This run uses the IHP SG13G2 PDK with a modified .lib file. The gates' delay, capacitance and power values were changed, so the results differ from those of the original IHP SG13G2. The other PDK files (.lef, .gds, wire RC) are unchanged.

**src/rtl/spi_slave_core.sv**
```systemverilog
// SPI mode-0 target running entirely on ACLK: sclk/cs/mosi are oversampled,
// rx words leave on a valid/ready port, tx words come from a one-entry buffer.
module spi_slave_core #(
  parameter int                    DATA_WIDTH  = 8,
  parameter int                    SYNC_STAGES = 2,
  parameter logic [DATA_WIDTH-1:0] DEFAULT_TX  = {DATA_WIDTH{1'b1}}
) (
  input  logic                  ACLK,
  input  logic                  ARESETN,
  input  logic                  sclk,
  input  logic                  cs,
  input  logic                  mosi,
  output logic                  miso,
  output logic                  miso_oe,
  input  logic [DATA_WIDTH-1:0] tx_data,
  input  logic                  tx_valid,
  output logic                  tx_ready,
  output logic [DATA_WIDTH-1:0] rx_data,
  output logic                  rx_valid,
  input  logic                  rx_ready,
  output logic                  busy,
  output logic                  frame_done,
  output logic                  frame_abort,
  output logic                  tx_underrun,
  output logic                  rx_overrun
);

  localparam int CNT_W = (DATA_WIDTH > 2) ? $clog2(DATA_WIDTH) : 1;
  localparam logic [CNT_W-1:0] LAST_BIT = CNT_W'(DATA_WIDTH - 1);

  typedef enum logic {IDLE, ACTIVE} state_t;

  state_t                  state;
  logic [CNT_W-1:0]        bit_cnt;
  logic [SYNC_STAGES-1:0]  sclk_sync, cs_sync, mosi_sync;
  logic                    sclk_q, cs_q, cs_armed;
  logic [DATA_WIDTH-1:0]   tx_shift, rx_shift, tx_buf;
  logic                    tx_full;

  logic                    sclk_s, cs_s, mosi_s;
  logic                    sclk_rise, sclk_fall, cs_fall, cs_rise;
  logic                    do_load, word_done, tx_push;
  logic [DATA_WIDTH-1:0]   load_word, rx_word;

  // Handshakes: a transfer happens on any ACLK edge where valid && ready;
  // valid must hold its data until that edge, ready may change freely.
  assign tx_ready = ~tx_full;
  assign busy     = (state == ACTIVE);

  // cs_armed stays low until cs has been seen high, so a cs held low
  // through reset release cannot start a frame.
  always_comb begin
    sclk_s    = sclk_sync[SYNC_STAGES-1];
    cs_s      = cs_sync[SYNC_STAGES-1];
    mosi_s    = mosi_sync[SYNC_STAGES-1];
    sclk_rise = sclk_s & ~sclk_q;
    sclk_fall = ~sclk_s & sclk_q;
    cs_fall   = ~cs_s & cs_q & cs_armed;
    cs_rise   = cs_s & ~cs_q;
    tx_push   = tx_valid & ~tx_full;
    load_word = tx_full ? tx_buf : DEFAULT_TX;
    rx_word   = {rx_shift[DATA_WIDTH-2:0], mosi_s};
    do_load   = ((state == IDLE) && cs_fall) ||
                ((state == ACTIVE) && !cs_rise && sclk_fall && (bit_cnt == '0));
    word_done = (state == ACTIVE) && !cs_rise && sclk_rise && (bit_cnt == LAST_BIT);
  end

  always_ff @(posedge ACLK) begin
    if (!ARESETN) begin
      state       <= IDLE;
      bit_cnt     <= '0;
      sclk_sync   <= '0;
      cs_sync     <= '0;
      mosi_sync   <= '0;
      sclk_q      <= 1'b0;
      cs_q        <= 1'b1;
      cs_armed    <= 1'b0;
      tx_shift    <= '0;
      rx_shift    <= '0;
      tx_buf      <= '0;
      tx_full     <= 1'b0;
      miso        <= 1'b0;
      miso_oe     <= 1'b0;
      rx_data     <= '0;
      rx_valid    <= 1'b0;
      frame_done  <= 1'b0;
      frame_abort <= 1'b0;
      tx_underrun <= 1'b0;
      rx_overrun  <= 1'b0;
    end else begin
      sclk_sync   <= {sclk_sync[SYNC_STAGES-2:0], sclk};
      cs_sync     <= {cs_sync[SYNC_STAGES-2:0], cs};
      mosi_sync   <= {mosi_sync[SYNC_STAGES-2:0], mosi};
      sclk_q      <= sclk_s;
      cs_q        <= cs_s;
      if (cs_s) cs_armed <= 1'b1;
      frame_done  <= 1'b0;
      frame_abort <= 1'b0;
      tx_underrun <= 1'b0;
      rx_overrun  <= 1'b0;

      // A push in the same cycle as a load refills the buffer for the next word.
      if (do_load) begin
        tx_shift <= load_word;
        miso     <= load_word[DATA_WIDTH-1];
        if (tx_full) tx_full <= 1'b0;
        else         tx_underrun <= 1'b1;
      end
      if (tx_push) begin
        tx_full <= 1'b1;
        tx_buf  <= tx_data;
      end

      if (word_done) begin
        if (!rx_valid || rx_ready) begin
          rx_data  <= rx_word;
          rx_valid <= 1'b1;
        end else begin
          rx_overrun <= 1'b1;
        end
      end else if (rx_valid && rx_ready) begin
        rx_valid <= 1'b0;
      end

      case (state)
        IDLE: begin
          if (cs_fall) begin
            state    <= ACTIVE;
            bit_cnt  <= '0;
            rx_shift <= '0;
            miso_oe  <= 1'b1;
          end
        end
        ACTIVE: begin
          if (cs_rise) begin
            state   <= IDLE;
            miso_oe <= 1'b0;
            miso    <= 1'b0;
            bit_cnt <= '0;
            if (bit_cnt == '0) frame_done  <= 1'b1;
            else               frame_abort <= 1'b1;
          end else if (sclk_rise) begin
            rx_shift <= rx_word;
            bit_cnt  <= (bit_cnt == LAST_BIT) ? '0 : bit_cnt + CNT_W'(1);
          end else if (sclk_fall && (bit_cnt != '0)) begin
            tx_shift <= tx_shift << 1;
            miso     <= tx_shift[DATA_WIDTH-2];
          end
        end
        default: state <= IDLE;
      endcase
    end
  end

endmodule

```
**config.mk**
```make
export PLATFORM = ihp-sg13g2
export DESIGN_NAME = spi_slave_core
export DESIGN_NICKNAME = d
export VERILOG_FILES = /design/src/rtl/spi_slave_core.sv
export SDC_FILE = /design/constraint.sdc
export NUM_CORES = 1
export LEC_CHECK = 0
export BUFFER_PORTS_ARGS = -buffer_cell sg13g2_buf_2
export CORE_MARGIN = 20
export CORE_UTILIZATION = 55
export CTS_BUF_LIST = sg13g2_buf_16
export DETAILED_ROUTE_END_ITERATION = 10
export LIB_FILES = /design/modified/sg13g2_stdcell_typ_1p20V_25C.lib
export PLACE_DENSITY = 0.79
export SYNTH_ARGS = -nofsm -noshare
export SYNTH_HDL_FRONTEND = slang
export SYNTH_SLANG_ARGS = --single-unit
export TNS_END_PERCENT = 50
```
**constraint.sdc**
```tcl
create_clock -name ACLK -period 4 [get_ports ACLK]
set_input_delay 1.2 -clock ACLK [delete_from_list [all_inputs] [get_ports ACLK]]
set_output_delay 1.2 -clock ACLK [all_outputs]
set_load 0.005 [all_outputs]
```
**ihp-sg13g2_excerpts/config.mk**
```make
# From ihp-sg13g2/config.mk (excerpt)
# A value set with ?= is a default, which the design's own settings replace.
export DONT_USE_CELLS += \
sg13g2_lgcp_1 \
sg13g2_sighold \
sg13g2_slgcp_1 \
sg13g2_dfrbp_2
export MIN_ROUTING_LAYER    ?= Metal2
export MAX_ROUTING_LAYER    ?= Metal5
```
**ihp-sg13g2_excerpts/tech.lef**
```lef
# From ihp-sg13g2/lef/sg13g2_tech.lef (excerpt)
LAYER Metal1
  TYPE ROUTING ;
  DIRECTION HORIZONTAL ;
  PITCH 0.42 ;
  WIDTH 0.16 ;
END Metal1
LAYER Metal2
  TYPE ROUTING ;
  DIRECTION VERTICAL ;
  PITCH 0.48 ;
  WIDTH 0.20 ;
END Metal2
LAYER Metal3
  TYPE ROUTING ;
  DIRECTION HORIZONTAL ;
  PITCH 0.42 ;
  WIDTH 0.20 ;
END Metal3
LAYER Metal4
  TYPE ROUTING ;
  DIRECTION VERTICAL ;
  PITCH 0.48 ;
  WIDTH 0.20 ;
END Metal4
LAYER Metal5
  TYPE ROUTING ;
  DIRECTION HORIZONTAL ;
  PITCH 0.42 ;
  WIDTH 0.20 ;
END Metal5
# From ihp-sg13g2/lef/sg13g2_stdcell.lef (excerpt)
SITE CoreSite
  CLASS CORE ;
  SIZE 0.48 BY 3.78 ;
END CoreSite
```
**ihp-sg13g2_excerpts/setRC.tcl**
```tcl
# From ihp-sg13g2/setRC.tcl (excerpt)
# kohm/um and pF/um, for estimates until the routed wires are extracted.
set_layer_rc -layer Metal2 -resistance 2.53519E-03 -capacitance 1.69121E-04
set_layer_rc -layer Metal3 -resistance 1.54329E-03 -capacitance 1.82832E-04
set_layer_rc -layer Metal4 -resistance 6.31424E-04 -capacitance 1.66454E-04
set_layer_rc -layer Metal5 -resistance 6.84051E-04 -capacitance 8.57431E-05
set_wire_rc -signal -resistance 2.07259E-03 -capacitance 1.73072E-04
set_wire_rc -clock -resistance 2.48603E-03 -capacitance 1.44812E-04
```
**ihp-sg13g2_excerpts/modified/cells.lib**
```liberty
/* modified .lib: these are not the original PDK's values */
/* An excerpt, not the whole library; the values are the modified ones that the flow read. Cells:
   for some kinds of gate, the type with the most total area after synthesis of run 1. It also
   covers part of the worst setup path after layout of run 1. Delay tables are given for some arcs
   of that path, cut to the rows and columns near its slews and loads. Further tables are examples,
   with their first few index points only. Everything else is left out. */
/* /design/modified/sg13g2_stdcell_typ_1p20V_25C.lib (modified) */
library (sg13g2_stdcell_typ_1p20V_25C) {
  delay_model : table_lookup;
  capacitive_load_unit (1,pf);
  leakage_power_unit : "1pW";
  time_unit : "1ns";
  voltage_unit : "1V";
  nom_voltage : 1.2;
  power_lut_template (POWER_7x7ds1) {
    variable_1 : input_transition_time;
    variable_2 : total_output_net_capacitance;
  }
  lu_table_template (TIMING_DELAY_7x7ds1) {
    variable_1 : input_net_transition;
    variable_2 : total_output_net_capacitance;
  }
  power_lut_template (passive_POWER_7x1ds1) {
    variable_1 : input_transition_time;
  }
  cell (sg13g2_a21oi_1) {
    area : 9.072;
    cell_leakage_power : 236.967;
    pin (Y) {
      direction : "output";
      function : "!((A1*A2)+B1)";
      timing () {
        related_pin : "A1";
        timing_sense : negative_unate;
        timing_type : combinational;
        cell_rise (TIMING_DELAY_7x7ds1) {
          index_1 ("0.0186, 0.0966, 0.174");
          index_2 ("0.001, 0.0234");
          values ( \
            "0.0628597, 0.239462", \
            "0.0973481, 0.282957", \
            "0.116227, 0.319526" \
          );
        }
      }
      internal_power () {
        related_pin : "B1";
        rise_power (POWER_7x7ds1) {
          index_1 ("0.0186, 0.0966");
          index_2 ("0.001, 0.0234, 0.039");
          values ( \
            "0.00365993, 0.00439017, 0.00432281", \
            "0.00356292, 0.00398402, 0.0040624" \
          );
        }
      }
    }
    pin (A1) {
      direction : "input";
      capacitance : 0.00364684;
    }
    pin (A2) {
      direction : "input";
      capacitance : 0.00368988;
    }
    pin (B1) {
      direction : "input";
      capacitance : 0.00348273;
    }
  }
  cell (sg13g2_and2_1) {
    area : 9.072;
    cell_leakage_power : 235.313;
    pin (X) {
      direction : "output";
      function : "(A*B)";
      timing () {
        related_pin : "A";
        timing_sense : positive_unate;
        timing_type : combinational;
        cell_rise (TIMING_DELAY_7x7ds1) {
          index_1 ("0.174, 0.3294");
          index_2 ("0.001, 0.0234");
          values ( \
            "0.180613, 0.287194", \
            "0.225694, 0.33668" \
          );
        }
      }
    }
    pin (A) {
      direction : "input";
      capacitance : 0.00239001;
    }
    pin (B) {
      direction : "input";
      capacitance : 0.00238395;
    }
  }
  cell (sg13g2_buf_1) {
    area : 7.2576;
    cell_leakage_power : 204.086;
    pin (X) {
      direction : "output";
      function : "A";
      timing () {
        related_pin : "A";
        timing_sense : positive_unate;
        timing_type : combinational;
        cell_rise (TIMING_DELAY_7x7ds1) {
          index_1 ("0.0186, 0.0966, 0.174, 0.3294");
          index_2 ("0.0234, 0.039, 0.0648");
          values ( \
            "0.181045, 0.249459, 0.362386", \
            "0.234288, 0.302814, 0.415563", \
            "0.268123, 0.336519, 0.449458", \
            "0.318245, 0.386512, 0.498941" \
          );
        }
      }
    }
    pin (A) {
      direction : "input";
      capacitance : 0.00321401;
    }
  }
  cell (sg13g2_buf_2) {
    area : 9.072;
    pin (X) {
      direction : "output";
      function : "A";
      timing () {
        related_pin : "A";
        timing_sense : positive_unate;
        timing_type : combinational;
        cell_rise (TIMING_DELAY_7x7ds1) {
          index_1 ("0.0186, 0.0966");
          index_2 ("0.001, 0.0468");
          values ( \
            "0.0880272, 0.198137", \
            "0.146808, 0.258615" \
          );
        }
      }
    }
    pin (A) {
      direction : "input";
      capacitance : 0.00371935;
    }
  }
  cell (sg13g2_dfrbpq_1) {
    area : 48.9888;
    cell_leakage_power : 985.296;
    pin (Q) {
      direction : "output";
      function : "IQ";
      timing () {
        related_pin : "CLK";
        timing_sense : non_unate;
        timing_type : rising_edge;
        cell_rise (TIMING_DELAY_7x7ds1) {
          index_1 ("0.0186, 0.0966, 0.174");
          index_2 ("0.001, 0.0234, 0.039");
          values ( \
            "0.159438, 0.225987, 0.270169", \
            "0.197761, 0.264896, 0.309197", \
            "0.223943, 0.290955, 0.335244" \
          );
        }
      }
    }
    pin (CLK) {
      direction : "input";
      capacitance : 0.00274198;
      internal_power () {
        rise_power (passive_POWER_7x1ds1) {
          index_1 ("0.0186, 0.0966, 0.174");
          values ( \
            "0.0193319, 0.0186559, 0.0187021" \
          );
        }
      }
    }
    pin (D) {
      direction : "input";
      capacitance : 0.00140542;
    }
    pin (RESET_B) {
      direction : "input";
      capacitance : 0.00503579;
    }
    ff (IQ,IQN) {
      clear : "RESET_B'";
      clocked_on : "CLK";
      next_state : "D";
    }
  }
  cell (sg13g2_inv_1) {
    area : 5.4432;
    cell_leakage_power : 110.256;
    pin (Y) {
      direction : "output";
      function : "!(A)";
      timing () {
        related_pin : "A";
        timing_sense : negative_unate;
        timing_type : combinational;
        cell_rise (TIMING_DELAY_7x7ds1) {
          index_1 ("0.0186, 0.0966, 0.174");
          index_2 ("0.001, 0.0234, 0.039");
          values ( \
            "0.0285849, 0.118007, 0.17811", \
            "0.0553684, 0.177057, 0.239555", \
            "0.0687484, 0.223832, 0.293619" \
          );
        }
      }
    }
    pin (A) {
      direction : "input";
      capacitance : 0.00332624;
    }
  }
  cell (sg13g2_mux2_1) {
    area : 18.144;
    cell_leakage_power : 411.386;
    pin (X) {
      direction : "output";
      function : "(!S*A0)+(S*A1)";
      timing () {
        related_pin : "A0";
        timing_sense : positive_unate;
        timing_type : combinational;
        cell_rise (TIMING_DELAY_7x7ds1) {
          index_1 ("0.0186, 0.0966");
          index_2 ("0.001, 0.0234");
          values ( \
            "0.074652, 0.141382", \
            "0.108209, 0.175254" \
          );
        }
      }
      internal_power () {
        related_pin : "S";
        rise_power (POWER_7x7ds1) {
          index_1 ("0.0186, 0.0966, 0.174");
          index_2 ("0.001, 0.0234, 0.039");
          values ( \
            "0.00943984, 0.00983566, 0.00986426", \
            "0.00934485, 0.0097206, 0.00978134", \
            "0.0093124, 0.00961452, 0.00967858" \
          );
        }
      }
    }
    pin (A0) {
      direction : "input";
      capacitance : 0.00322544;
    }
    pin (A1) {
      direction : "input";
      capacitance : 0.00334615;
    }
    pin (S) {
      direction : "input";
      capacitance : 0.00585836;
    }
  }
  cell (sg13g2_nand2_1) {
    area : 7.2576;
    cell_leakage_power : 164.929;
    pin (Y) {
      direction : "output";
      function : "!(A*B)";
      timing () {
        related_pin : "A";
        timing_sense : negative_unate;
        timing_type : combinational;
        cell_rise (TIMING_DELAY_7x7ds1) {
          index_1 ("0.0186, 0.0966, 0.174");
          index_2 ("0.001, 0.0234, 0.039");
          values ( \
            "0.0304421, 0.116393, 0.174329", \
            "0.0585655, 0.173547, 0.23355", \
            "0.0726003, 0.218833, 0.286002" \
          );
        }
      }
    }
    pin (A) {
      direction : "input";
      capacitance : 0.00378057;
    }
    pin (B) {
      direction : "input";
      capacitance : 0.00390134;
    }
  }
  cell (sg13g2_nor2_1) {
    area : 7.2576;
    cell_leakage_power : 91.2159;
    pin (Y) {
      direction : "output";
      function : "!(A+B)";
      timing () {
        related_pin : "A";
        timing_sense : negative_unate;
        timing_type : combinational;
        cell_rise (TIMING_DELAY_7x7ds1) {
          index_1 ("0.0186, 0.0966, 0.174");
          index_2 ("0.001, 0.0234, 0.039");
          values ( \
            "0.0486596, 0.200584, 0.304727", \
            "0.0761083, 0.236686, 0.34118", \
            "0.0910229, 0.268187, 0.374014" \
          );
        }
      }
    }
    pin (A) {
      direction : "input";
      capacitance : 0.00301027;
    }
    pin (B) {
      direction : "input";
      capacitance : 0.00288987;
    }
  }
  cell (sg13g2_o21ai_1) {
    area : 9.072;
    cell_leakage_power : 189.96;
    pin (Y) {
      direction : "output";
      function : "!((A1+A2)*B1)";
      timing () {
        related_pin : "A1";
        timing_sense : negative_unate;
        timing_type : combinational;
        cell_rise (TIMING_DELAY_7x7ds1) {
          index_1 ("0.0186, 0.0966");
          index_2 ("0.001, 0.0234, 0.039");
          values ( \
            "0.0735256, 0.24599, 0.364082", \
            "0.104883, 0.281635, 0.400039" \
          );
        }
      }
    }
    pin (A1) {
      direction : "input";
      capacitance : 0.00401214;
    }
    pin (A2) {
      direction : "input";
      capacitance : 0.00397531;
    }
    pin (B1) {
      direction : "input";
      capacitance : 0.00381946;
    }
  }
  cell (sg13g2_or3_1) {
    area : 12.7008;
    cell_leakage_power : 121.923;
    pin (X) {
      direction : "output";
      function : "(A+B+C)";
      timing () {
        related_pin : "A";
        timing_sense : positive_unate;
        timing_type : combinational;
        cell_rise (TIMING_DELAY_7x7ds1) {
          index_1 ("0.0186, 0.0966");
          index_2 ("0.001, 0.0234");
          values ( \
            "0.0703665, 0.144095", \
            "0.114932, 0.18909" \
          );
        }
      }
    }
    pin (A) {
      direction : "input";
      capacitance : 0.00311308;
    }
    pin (B) {
      direction : "input";
      capacitance : 0.00303316;
    }
    pin (C) {
      direction : "input";
      capacitance : 0.0028837;
    }
  }
  cell (sg13g2_tiehi) {
    area : 7.2576;
    cell_leakage_power : 69.6793;
    pin (L_HI) {
      direction : "output";
      function : "1";
    }
  }
}
```
Results with the modified .lib:
After elaboration in Yosys (flattened, before gate mapping)
Index checks and enable logic that the tools add are counted.
{ "op_classes": {"n_eq_ne": 7, "bitwise_logic": 12, "mux": 35, "add_sub_neg": 1, "n_reduce_logical": 24} }
{ "op_table": {"columns": ["operator", "count"], "rows": [
  ["two-way mux 8 bit", 6],
  ["two-way mux 7 bit", 3],
  ["two-way mux 1 bit", 18],
  ["one-hot mux 7 bit (2 select lines)", 1],
  ["two-way mux 3 bit", 4],
  ["AND reduction 2 bit", 6],
  ["logical AND 1 bit", 8],
  ["AND 1 bit", 6],
  ["!= test 2 x 1 -> 1 bit (second input constant)", 3],
  ["inverter 1 bit", 6],
  ["one-hot mux 3 bit (2 select lines)", 1],
  ["AND reduction 3 bit", 2],
  ["!= test 2 bit (second input constant)", 2],
  ["one-hot mux 1 bit (2 select lines)", 2],
  ["nonzero test 2 bit", 2],
  ["adder 3 x 1 -> 3 bit (second input constant)", 1],
  ["== test 3 bit (second input constant)", 1],
  ["logical NOT 3 bit", 1],
  ["!= test 3 x 1 -> 1 bit (second input constant)", 1],
  ["nonzero test 3 bit", 1],
  ["logical NOT 1 bit", 2],
  ["logical OR 1 bit", 2]
]} }
{ "word_totals": {"in_bits": 15, "output_inout_bits": 17, "reg_bits": 52, "wordCells": 99} }

Depth between registers and ports, before layout
Gate-level depths: netlist of run 1.
{ "depth": {"depth_word": 12, "depth_mapped": 6, "depth_no_buf": 5} }

Least setup slack after synthesis of run 1
Ideal clock, no wire load.
{ "synth_path": {"path_type": "input port to flip-flop", "start": "in tx_valid", "end": "reg tx_buf[6]", "cell_stages": 4, "required_ps": 3857, "path_buffers": 1, "t_arrival_ps": 1936, "setup_time_ps": 143, "slack_ps": 1921, "cell_sequence": "nor2b_2 -> buf_1 -> nand2b_1 -> a21oi_1"} }
{ "synth_via": {"elab_chain_cells": 1} }
{ "synth_rtl": {"columns": ["item", "line", "text"], "rows": [
  ["start: declaration", "16", "input logic tx_valid,"],
  ["AND 1 bit", "60", "tx_push = tx_valid & ~tx_full;"],
  ["end signal: assignment", "111", "tx_buf <= tx_data;"],
  ["end: declaration", "37", "logic [DATA_WIDTH-1:0] tx_shift, rx_shift, tx_buf;"]
]} }
No other way between the ends.
A chain may end at the register's enable or synchronous reset.

Final worst setup path of run 1
{ "layout_path": {"start": "in ARESETN", "end": "reg rx_data[1]"} }
{ "layout_lines": {"columns": ["item", "line", "text"], "rows": [
  ["start: declaration", "9", "input logic ARESETN,"],
  ["end signal: assignment", "116", "rx_data <= rx_word;"],
  ["end: declaration", "18", "output logic [DATA_WIDTH-1:0] rx_data,"]
]} }
No word-level cell between the ends.

Use of the excerpt's cells after synthesis of run 1
{ "synth_cell_usage": {"columns": ["cell", "count", "area_um2"], "rows": [
  ["dfrbpq_1", 51, 2498.4],
  ["a21oi_1", 30, 272.2],
  ["mux2_1", 11, 199.6],
  ["and2_1", 19, 172.4],
  ["nand2_1", 23, 166.9],
  ["o21ai_1", 11, 99.8],
  ["nor2_1", 10, 72.6],
  ["or3_1", 5, 63.5],
  ["buf_1", 6, 43.5],
  ["inv_1", 7, 38.1],
  ["buf_2", 1, 9.1],
  ["tiehi", 1, 7.3],
  ["types not in the excerpt (15)", 48, 522.3],
  ["all cells", 223, 4165.6]
]} }

Cell delays on the worst setup path of the routed design of run 1
With extracted wires. A load is pins plus wire; the timer also models wire resistance, so a delay can differ from the table's value at that load.
{ "layout_launch": {"path_type": "input port to flip-flop", "port_arrival_ns": 1.2000} }
{ "layout_path_arcs": {"columns": ["cell", "arc", "edge_in_out", "wire_delay_in_ns", "in_slew_ns", "load_pF", "cell_delay_ns", "t_out_ns"], "rows": [
  ["buf_2", "A->X", "rise->rise", 0.0001, 0.0001, 0.0088, 0.0927, 1.2928],
  ["buf_1", "A->X", "rise->rise", 0.0001, 0.0444, 0.0397, 0.2698, 1.5626],
  ["buf_1", "A->X", "rise->rise", 0.0002, 0.2617, 0.0295, 0.3229, 1.8857],
  ["buf_1", "A->X", "rise->rise", 0.0001, 0.1994, 0.0285, 0.2983, 2.1841],
  ["and2_1", "A->X", "rise->rise", 0.0004, 0.1929, 0.0048, 0.2044, 2.3889]
]} }
{ "layout_path_end": {"t_arrival_ns": 2.3890, "required_ns": 4.1822, "slack_ns": 1.7932} }

Results with the modified .lib:
==> impl_metrics.env, run 1 <==
export IMPL_tns_ps=0
export IMPL_p_switching_w=0.0002048
export IMPL_power_share_clock_pct=26.9
export IMPL_r2r_end="tx_full"
export IMPL_crit_required_ps=4180
export IMPL_routedWlPerCell_um=20.23
export IMPL_start_util_pct=57.98
export IMPL_cp_max_fo=8
export IMPL_critPathArrivalTime_ps=2390
export IMPL_clock_skew_ps=2.227
export IMPL_grt_max_degree=9
export IMPL_dp_worst_setup_slack_ps=1464
export IMPL_wirelength_um=6495
export IMPL_io_buffers=31
export IMPL_coreArea_mm2=0.007185
export IMPL_cts_tree="done"
export IMPL_maxSlewHeadroom_pct=84.85
export IMPL_finalWorstSetupSlack_ps=1793
export IMPL_ys_seq_area_share_pct=59.98
export IMPL_setup_violations_final=0
export IMPL_synth_seq_cells=51
export IMPL_p_leak_nw=224.3
export IMPL_power_internal_w=0.001565
export IMPL_dp_hpwl_um=4912
export IMPL_finalCritPeriodShare_pct=55.17
export IMPL_groute_usage_overall_pct=5.947
export IMPL_ant_nets=0
export IMPL_ys_warn_count=1
export IMPL_grt_pass1_vias=1789
export IMPL_slowest_delay_ps=320
export IMPL_clock_fmax_mhz=453.2
export IMPL_cts_buffer_depth=2
export IMPL_routed_via_density=5.340
export IMPL_min_path_type="reg -> reg"
export IMPL_hold_viol=0
export IMPL_ys_flop_type="dfrbpq_1"
export IMPL_grt_pass1_wl_um=10460
export IMPL_p_seq_share_pct=70.1
export IMPL_drc=0
export IMPL_peakVddDrop_mv=3.702
export IMPL_cp_endpoint="rx_data[1]"
export IMPL_critical_path_class="in -> reg"
export IMPL_crit_slowest_cell="buf_1"
export IMPL_ff2ff_path_depth=7
export IMPL_grt_overflow_total=0
export IMPL_ios=32
export IMPL_crit_start="ARESETN"
export IMPL_outcome="complete, no violations"
export IMPL_dieWidth_um=127.0
export IMPL_clock_root_buffer="buf_16"
export IMPL_netlist_area_mm2=0.004166
export IMPL_first_pass_iters=4
export IMPL_cts_inserted_buffers=9
export IMPL_path_clk_slew_ps=40
export IMPL_drt_initial_drc_count=42
export IMPL_area_delta_synth_final_pct=26.22
export IMPL_p_comb_share_pct=3.0
export IMPL_maxCapViolations=0
export IMPL_die_area_mm2=0.01614
export IMPL_ctsResizeCount=0
export IMPL_clock_sinks=51
export IMPL_grt_setup_unrepaired="false"
export IMPL_syn_instance_count=223
export IMPL_cts_hold_buffers_added=0
export IMPL_rows=22
export IMPL_post_cts_setup_buffers=0
export IMPL_r2r_slack_ps=2270
export IMPL_htree_levels=3
export IMPL_num_antenna_cells=0
export IMPL_r2r_start="busy"
export IMPL_crit_top_cell="buf_1"
export IMPL_layout_cells_non_filler=321
export IMPL_dieHeight_um=127.0
export IMPL_nNetsFinal=333
export IMPL_taps=0
export IMPL_antenna_found_initial=0
export IMPL_path_cells="buf_2 > buf_1 > buf_1 > buf_1 > and2_1"
export IMPL_yosysTopAreaCell="dfrbpq_1"
export IMPL_gp_congestion=0.4984
export IMPL_end_kind="flip-flop"
export IMPL_dpl_cell_count=307
export IMPL_power_density_mw_per_mm2=336.6
export IMPL_maxSlewViolCount=0
export IMPL_num_vias=1714
export IMPL_ys_top_cells_by_area="dfrbpq_1 60%, a21oi_1 6.5%, mux2_1 4.8%"
export IMPL_drv_fanout=0
export IMPL_min_period_ps=2207
export IMPL_yosysMostFrequentCell="dfrbpq_1"
export IMPL_cp_start_kind="input port"
export IMPL_drive_above_1_share_pct=16.20
export IMPL_clock_latency_ps=310
export IMPL_hold_worst_slack_ps=307.0
export IMPL_final_core_util_pct=73.18
export IMPL_ys_types=27
export IMPL_synthTopCellsByCount="51 x dfrbpq_1, 30 x a21oi_1, 23 x nand2_1"
export IMPL_synth_top_cell_area_share_pct=59.98
export IMPL_swShare_pct=11.57
export IMPL_worst_pin_slew_ps=380.0
export IMPL_syn_area_per_cell_um2=18.68
-- worst max-delay path: cells and delay by family --
| kind | cells | cell delay [ps] |
|---|---|---|
| AND/OR/NAND/NOR | 1 | 200 |
| buffers and inverters | 4 | 980 |
-- registers in the layout, summed over array words and instances (netlist names), 2 cells and up --
name,cells
mosi_sync,2
sclk_sync,2
bit_cnt,3
tx_buf,8
rx_shift,7
rx_data,8
tx_shift,7
cs_sync,2
-- stage by stage --
| stage | total power, W | area (um^2) |
|---|---|---|
| 2_1_floorplan | 0.001292 | 4529 |
| 3_3_place_gp | 0.001306 | 4823 |
| 3_5_place_dp | 0.001307 | 4823 |
| 4_1_cts | 0.001775 | 5258 |
| 5_1_grt | 0.001802 | 5258 |
| 6_report | 0.001770 | 5258 |
-- cells in the final DEF, fill, tap and decap left out --
master,count
buf_2,31
tiehi,51
inv_1,12
nor4_2,1
nor2b_1,2
nand2_2,1
a21o_2,1
nor3_1,2
nand2_1,23
o21ai_1,11
and3_1,1
or3_1,5
nand3b_1,2
and2_1,19
nand3_1,8
dfrbpq_1,51
a21oi_1,30
nor2_1,10
nand2b_2,2
a22oi_1,7
nor2b_2,2
mux2_1,11
nor2_2,3
buf_1,11
nand2b_1,13
nor3_2,2
buf_16,9
-- layer usage --
metal | track usage (%) | routed length (um) | part of all wire, %
Metal5 | 0 | 0 | 0
Metal4 | 0 | 106 | 1.6
Metal3 | 9.296 | 2832 | 44
Metal2 | 15.25 | 3556 | 55
-- power by group through the flow --
stage | Clock [W] | Sequential, W | Combinational (W)
global placement | 0 | 0.00126 | 0.0000508
finish | 0.000477 | 0.00124 | 0.0000528
global route | 0.000502 | 0.00124 | 0.0000590
floorplan | 0 | 0.00125 | 0.0000379
CTS | 0.000483 | 0.00124 | 0.0000521
detailed placement | 0 | 0.00126 | 0.0000517
-- cells by family (layout without fill, tap and decap cells) --
logic type,Yosys count,count (layout),synth area share (%)
simple gates,96,96,21.43
flops,51,51,59.98
compound gates,49,49,11.10
buf+inv,15,63,2.526
mux,11,11,4.791
other cells,1,51,0.1742
-- how the worst min path moves through the flow --
| stage | endpoint | start | cells past startpoint | slack (ps) |
|---|---|---|---|---|
| 6_report | sclk_sync[1] | sclk_sync[0] | 1 | 310 |
| 3_5_place_dp | sclk_sync[1] | sclk_sync[0] | 1 | 300 |
| 3_3_place_gp | cs_sync[1] | cs_sync[0] | 1 | 290 |
| 4_1_cts | sclk_sync[1] | sclk_sync[0] | 1 | 310 |
| 2_1_floorplan | cs_sync[1] | cs_sync[0] | 1 | 290 |
| 5_1_grt | mosi_sync[1] | mosi_sync[0] | 1 | 320 |
-- final cells by class --
class	instances	area, um^2
inverter	7	38.10
multi-input combinational	156	1555
tie	51	370.1
clock inverter	5	27.22
fill	322	1927
clock buffer	9	408.2
sequential	51	2498
timing repair buffer	42	361.1
Power figures use the tool's default switching activity.
==> run 2: changes to the inputs <==
clock period = 2.11 ns   (was 4 ns; I/O delays follow)
Results with the modified .lib:
==> run 2 against run 1 <==
Against the previous run: flip-flop and latch count is the same; routed wire length decreased by 5.3%; critical endpoint is now busy; combinational power rose by 89%; count of clock-buffer cells in the layout unchanged; non-clock buffer count is 1 higher; largest cell class unchanged; setup slack worse by 1400 ps; first-iteration DRC count increased by 36%; global-route usage is 0.38 points lower; via count is 2.0% lower.
==> impl_metrics.env, run 2 (synthesis results as in run 1) <==
export IMPL_crit_slowest_cell="buf_1"
export IMPL_grt_pass1_wl_um=10090
export IMPL_outcome="complete, no violations"
export IMPL_ff2ff_path_depth=6
export IMPL_peakVddDrop_mv=7.710
export IMPL_grt_pass1_vias=1784
export IMPL_clock_skew_ps=2.116
export IMPL_post_cts_setup_buffers=0
export IMPL_cts_inserted_buffers=9
export IMPL_finalCritPeriodShare_pct=79.44
export IMPL_cp_endpoint="busy"
export IMPL_antenna_found_initial=0
export IMPL_mostFrequentLayoutCells="51 x dfrbpq_1, 51 x tiehi, 31 x buf_2"
export IMPL_dr_wl_metal3_um=2803
export IMPL_design_area_mm2=0.005265
export IMPL_clock_root_buffer="buf_16"
export IMPL_num_antenna_cells=0
export IMPL_coreArea_mm2=0.007185
export IMPL_rows=22
export IMPL_path_clk_slew_ps=40
export IMPL_cts_tree="done"
export IMPL_drive_above_1_share_pct=16.15
export IMPL_first_pass_iters=4
export IMPL_grt_overflow_total=0
export IMPL_hp_start="mosi_sync[0]"
export IMPL_postPlaceCellArea_mm2=0.004830
export IMPL_cp_max_fo=7
export IMPL_die_area_mm2=0.01614
export IMPL_dpl_cell_count=308
export IMPL_clock_fmax_mhz=596.6
export IMPL_power_share_clock_pct=26.7
export IMPL_clock_sinks=51
export IMPL_p_comb_share_pct=3.0
export IMPL_critical_path_class="reg -> out"
export IMPL_start_util_pct=57.98
export IMPL_area_delta_synth_final_pct=26.39
export IMPL_end_kind="output pin"
export IMPL_finalWorstSetupSlack_ps=433.9
export IMPL_crit_buf_inv=2
export IMPL_gp_congestion=0.5086
export IMPL_worst_pin_slew_ps=371.4
export IMPL_swShare_pct=11.28
export IMPL_critPathArrivalTime_ps=1040
export IMPL_io_buffers=31
export IMPL_nNetsFinal=334
export IMPL_groute_usage_overall_pct=5.570
export IMPL_p_switching_w=0.0003773
export IMPL_tns_ps=0
export IMPL_worst_path_stages=2
export IMPL_nFillCells=334
export IMPL_layout_cells_non_filler=322
export IMPL_crit_start="busy"
export IMPL_drc=0
export IMPL_min_path_type="reg -> reg"
export IMPL_power_density_mw_per_mm2=635.1
export IMPL_r2r_start="busy"
export IMPL_drt_initial_drc_count=57
export IMPL_min_period_ps=1676
export IMPL_crit_required_ps=1480
export IMPL_ant_nets=0
export IMPL_wirelength_um=6152
export IMPL_cp_start_kind="flip-flop"
export IMPL_ios=32
export IMPL_hold_viol=0
export IMPL_cts_hold_buffers_added=0
export IMPL_grt_setup_unrepaired="false"
export IMPL_p_leak_nw=219.7
export IMPL_maxCapViolations=0
export IMPL_route_metal4_wl_um=22
export IMPL_clock_latency_ps=310
export IMPL_dieWidth_um=127.0
export IMPL_grt_max_degree=9
export IMPL_power_internal_w=0.002967
export IMPL_dp_hpwl_um=4761
export IMPL_htree_levels=3
export IMPL_power_total_w=0.003344
export IMPL_setup_violations_final=0
export IMPL_slowest_delay_ps=280
export IMPL_r2r_end="bit_cnt[2]"
export IMPL_num_vias=1680
export IMPL_r2r_slack_ps=560
export IMPL_maxSlewViolCount=0
export IMPL_path_cells="buf_1 > buf_2"
export IMPL_p_seq_share_pct=70.3
export IMPL_maxSlewHeadroom_pct=85.19
export IMPL_routedWlPerCell_um=19.11
export IMPL_dp_worst_setup_slack_ps=404.9
export IMPL_taps=0
export IMPL_cts_buffer_depth=2
export IMPL_dieHeight_um=127.0
export IMPL_cpLargestDelayFamily="buffers and inverters"
export IMPL_ctsResizeCount=0
export IMPL_wl_metal2_um=3326
export IMPL_drv_fanout=0
export IMPL_routed_via_density=5.217
export IMPL_top_regs="rx_data: 8 flops, tx_buf: 8 flops"
[run 2: routing by layer]
metal | track usage, % | part of all wire, % | vias to the layer above
Metal5 | 0 | 0 | -
Metal4 | 0 | 0.36 | 0
Metal3 | 9.006 | 46 | 8
Metal2 | 13.88 | 54 | 724
Metal1 | - | - | 948
[run 2: final cells by class]
| cell class | count | area, um^2 | area share [%] |
|---|---|---|---|
| multi-input cells | 156 | 1555 | 29.53 |
| clock inverters | 5 | 27.22 | 0.5169 |
| inverters | 7 | 38.10 | 0.7236 |
| repair buffers | 43 | 368.3 | 6.995 |
| clock buffers | 9 | 408.2 | 7.753 |
| flip-flops and latches | 51 | 2498 | 47.45 |
| tie cells | 51 | 370.1 | 7.030 |
[run 2: power groups by stage]
| stage | Clock (W) | Sequential [W] | Combinational, W |
|---|---|---|---|
| after floorplan | 0 | 0.00238 | 0.0000718 |
| after global placement | 0 | 0.00238 | 0.0000968 |
| after detailed placement | 0 | 0.00238 | 0.0000977 |
| after CTS | 0.000910 | 0.00235 | 0.0000985 |
| after global routing | 0.000940 | 0.00235 | 0.000112 |
| final | 0.000893 | 0.00235 | 0.000100 |
[run 2: worst min path at each step]
| stage | end | slack, ps | cells after the start |
|---|---|---|---|
| after floorplan | cs_sync[1] | 290 | 1 |
| after global placement | cs_sync[1] | 290 | 1 |
| after detailed placement | mosi_sync[1] | 300 | 1 |
| after CTS | mosi_sync[1] | 310 | 1 |
| after global routing | cs_sync[1] | 330 | 1 |
| final | mosi_sync[1] | 310 | 1 |
[run 2: through the flow]
step	util, %	hold WS, ps
floorplan	-	286.9
global placement	67.22	288.7
detailed placement	67.22	302.7
CTS	73.28	307.1
global route	73.28	329.4
finish	73.28	306.9
==> run 3: changes to the inputs <==
clock period = 1.6 ns   (was 2.11 ns; I/O delays follow)
Results with the modified .lib:
==> run 3 against run 2 <==
Against the previous run: clock skew up 1.8 ps; worst hold slack worse by 6.7 ps; core utilization up 0.61 points; combinational power up 35%; power up 32%; sequential power up 32%; global-route usage up 0.49 points; die area unchanged; via count up 2.3%; flip-flop and latch count unchanged.
==> impl_metrics.env, run 3 (synthesis results as in run 1) <==
export IMPL_grt_pass1_wl_um=10950
export IMPL_dp_hpwl_um=5021
export IMPL_groute_usage_overall_pct=6.062
export IMPL_p_leak_nw=220.8
export IMPL_top_regs="rx_data: 8 flops, tx_buf: 8 flops"
export IMPL_num_vias=1718
export IMPL_cts_tree="done"
export IMPL_nNetsFinal=339
export IMPL_finalCritPeriodShare_pct=92.97
export IMPL_dpl_cell_count=313
export IMPL_clock_root_buffer="buf_16"
export IMPL_setup_violations_final=0
export IMPL_antenna_found_initial=0
export IMPL_final_core_util_pct=73.89
export IMPL_drive_above_1_share_pct=17.13
export IMPL_hold_viol=0
export IMPL_dp_worst_setup_slack_ps=130.8
export IMPL_end_kind="output pin"
export IMPL_taps=0
export IMPL_outcome="complete, no violations"
export IMPL_htree_levels=3
export IMPL_area_delta_synth_final_pct=27.44
export IMPL_ios=32
export IMPL_die_area_mm2=0.01614
export IMPL_maxSlewViolCount=0
export IMPL_drc=0
export IMPL_routed_top_layer="Metal4"
export IMPL_coreArea_mm2=0.007185
export IMPL_clock_skew_ps=3.906
export IMPL_finalWorstSetupSlack_ps=112.5
export IMPL_grt_pass1_vias=1860
export IMPL_cp_start_kind="flip-flop"
export IMPL_crit_required_ps=1120
export IMPL_drt_initial_drc_count=63
export IMPL_cts_inserted_buffers=9
export IMPL_mostFrequentLayoutCells="51 x dfrbpq_1, 51 x tiehi, 35 x buf_2"
export IMPL_wl_metal2_um=3555
export IMPL_maxCapViolations=0
export IMPL_gp_congestion=0.5066
export IMPL_ctsResizeCount=0
export IMPL_maxSlewHeadroom_pct=84.50
export IMPL_dr_wl_metal3_um=2923
export IMPL_critical_path_class="reg -> out"
export IMPL_clock_sinks=51
export IMPL_critPathArrivalTime_ps=1010
export IMPL_rows=22
export IMPL_route_metal4_wl_um=105
export IMPL_layout_cells_non_filler=327
export IMPL_cts_hold_buffers_added=0
export IMPL_grt_overflow_total=0
export IMPL_peakVddDrop_mv=8.601
export IMPL_power_density_mw_per_mm2=832.8
export IMPL_routed_via_density=5.254
export IMPL_dieHeight_um=127.0
export IMPL_wirelength_um=6584
export IMPL_worst_pin_slew_ps=388.7
export IMPL_ant_nets=0
export IMPL_routedWlPerCell_um=20.13
export IMPL_start_util_pct=57.98
export IMPL_min_path_type="reg -> reg"
export IMPL_dieWidth_um=127.0
export IMPL_post_cts_setup_buffers=0
export IMPL_grt_setup_unrepaired="false"
export IMPL_min_period_ps=1488
export IMPL_path_clk_slew_ps=40
export IMPL_cts_buffer_depth=2
export IMPL_clock_latency_ps=310
export IMPL_drv_fanout=0
export IMPL_cp_max_fo=7
export IMPL_grt_max_degree=9
export IMPL_clock_fmax_mhz=672.2
export IMPL_tns_ps=0
export IMPL_first_pass_iters=4
export IMPL_io_buffers=31
export IMPL_num_antenna_cells=0
[run 3: cell count changes in the layout (fill, tap and decap cells not counted), sizes merged]
cell  change
buf       +5
[run 3: layer usage]
metal / global-route usage, % / vias up
Metal5: 0 / -
Metal1: - / 954
Metal3: 9.452 / 25
Metal4: 0 / 0
Metal2: 15.57 / 739
[run 3: critical path, stage by stage (launching register included)]
cell	delay, ps
dfrbpq_1	270
inv_1	230
buf_2	200
[run 3: per-stage QoR]
stage / hold slack (ps) / power (W) / instance area [um^2]
finish: 300.3 / 0.004421 / 5309
global route: 308.5 / 0.004502 / 5309
CTS: 301.8 / 0.004438 / 5309
detailed placement: 290.4 / 0.003271 / 4873
global placement: 289.0 / 0.003268 / 4873
floorplan: 286.9 / 0.003229 / 4529
[run 3: final timing paths]
| kind | depth (start not counted) | to | slack, ps | from |
|---|---|---|---|---|
| worst min register to register | 1 | mosi_sync[1] | 300 | mosi_sync[0] |
| worst min-delay path | 1 | mosi_sync[1] | 300 | mosi_sync[0] |
| worst max register to register | 5 | rx_data[2] | 110 | bit_cnt[1] |
| worst max-delay path | 2 | tx_ready | 110 | tx_full |
[run 3: area by class of cell]
class | instances | area (um^2)
timing repair buffer | 48 | 411.9
multi-input combinational | 156 | 1555
tie | 51 | 370.1
fill | 322 | 1876
inverter | 7 | 38.10
clock buffer | 9 | 408.2
sequential | 51 | 2498
clock inverter | 5 | 27.22
[run 3: power by group]
part / total, W / switching [W] / internal [W]
Combinational: 0.000135 / 0.0000720 / 0.0000632
Clock: 0.00119 / 0.000417 / 0.000769
Sequential: 0.00310 / 0.0000184 / 0.00308
Total: 0.00442 / 0.000507 / 0.00391
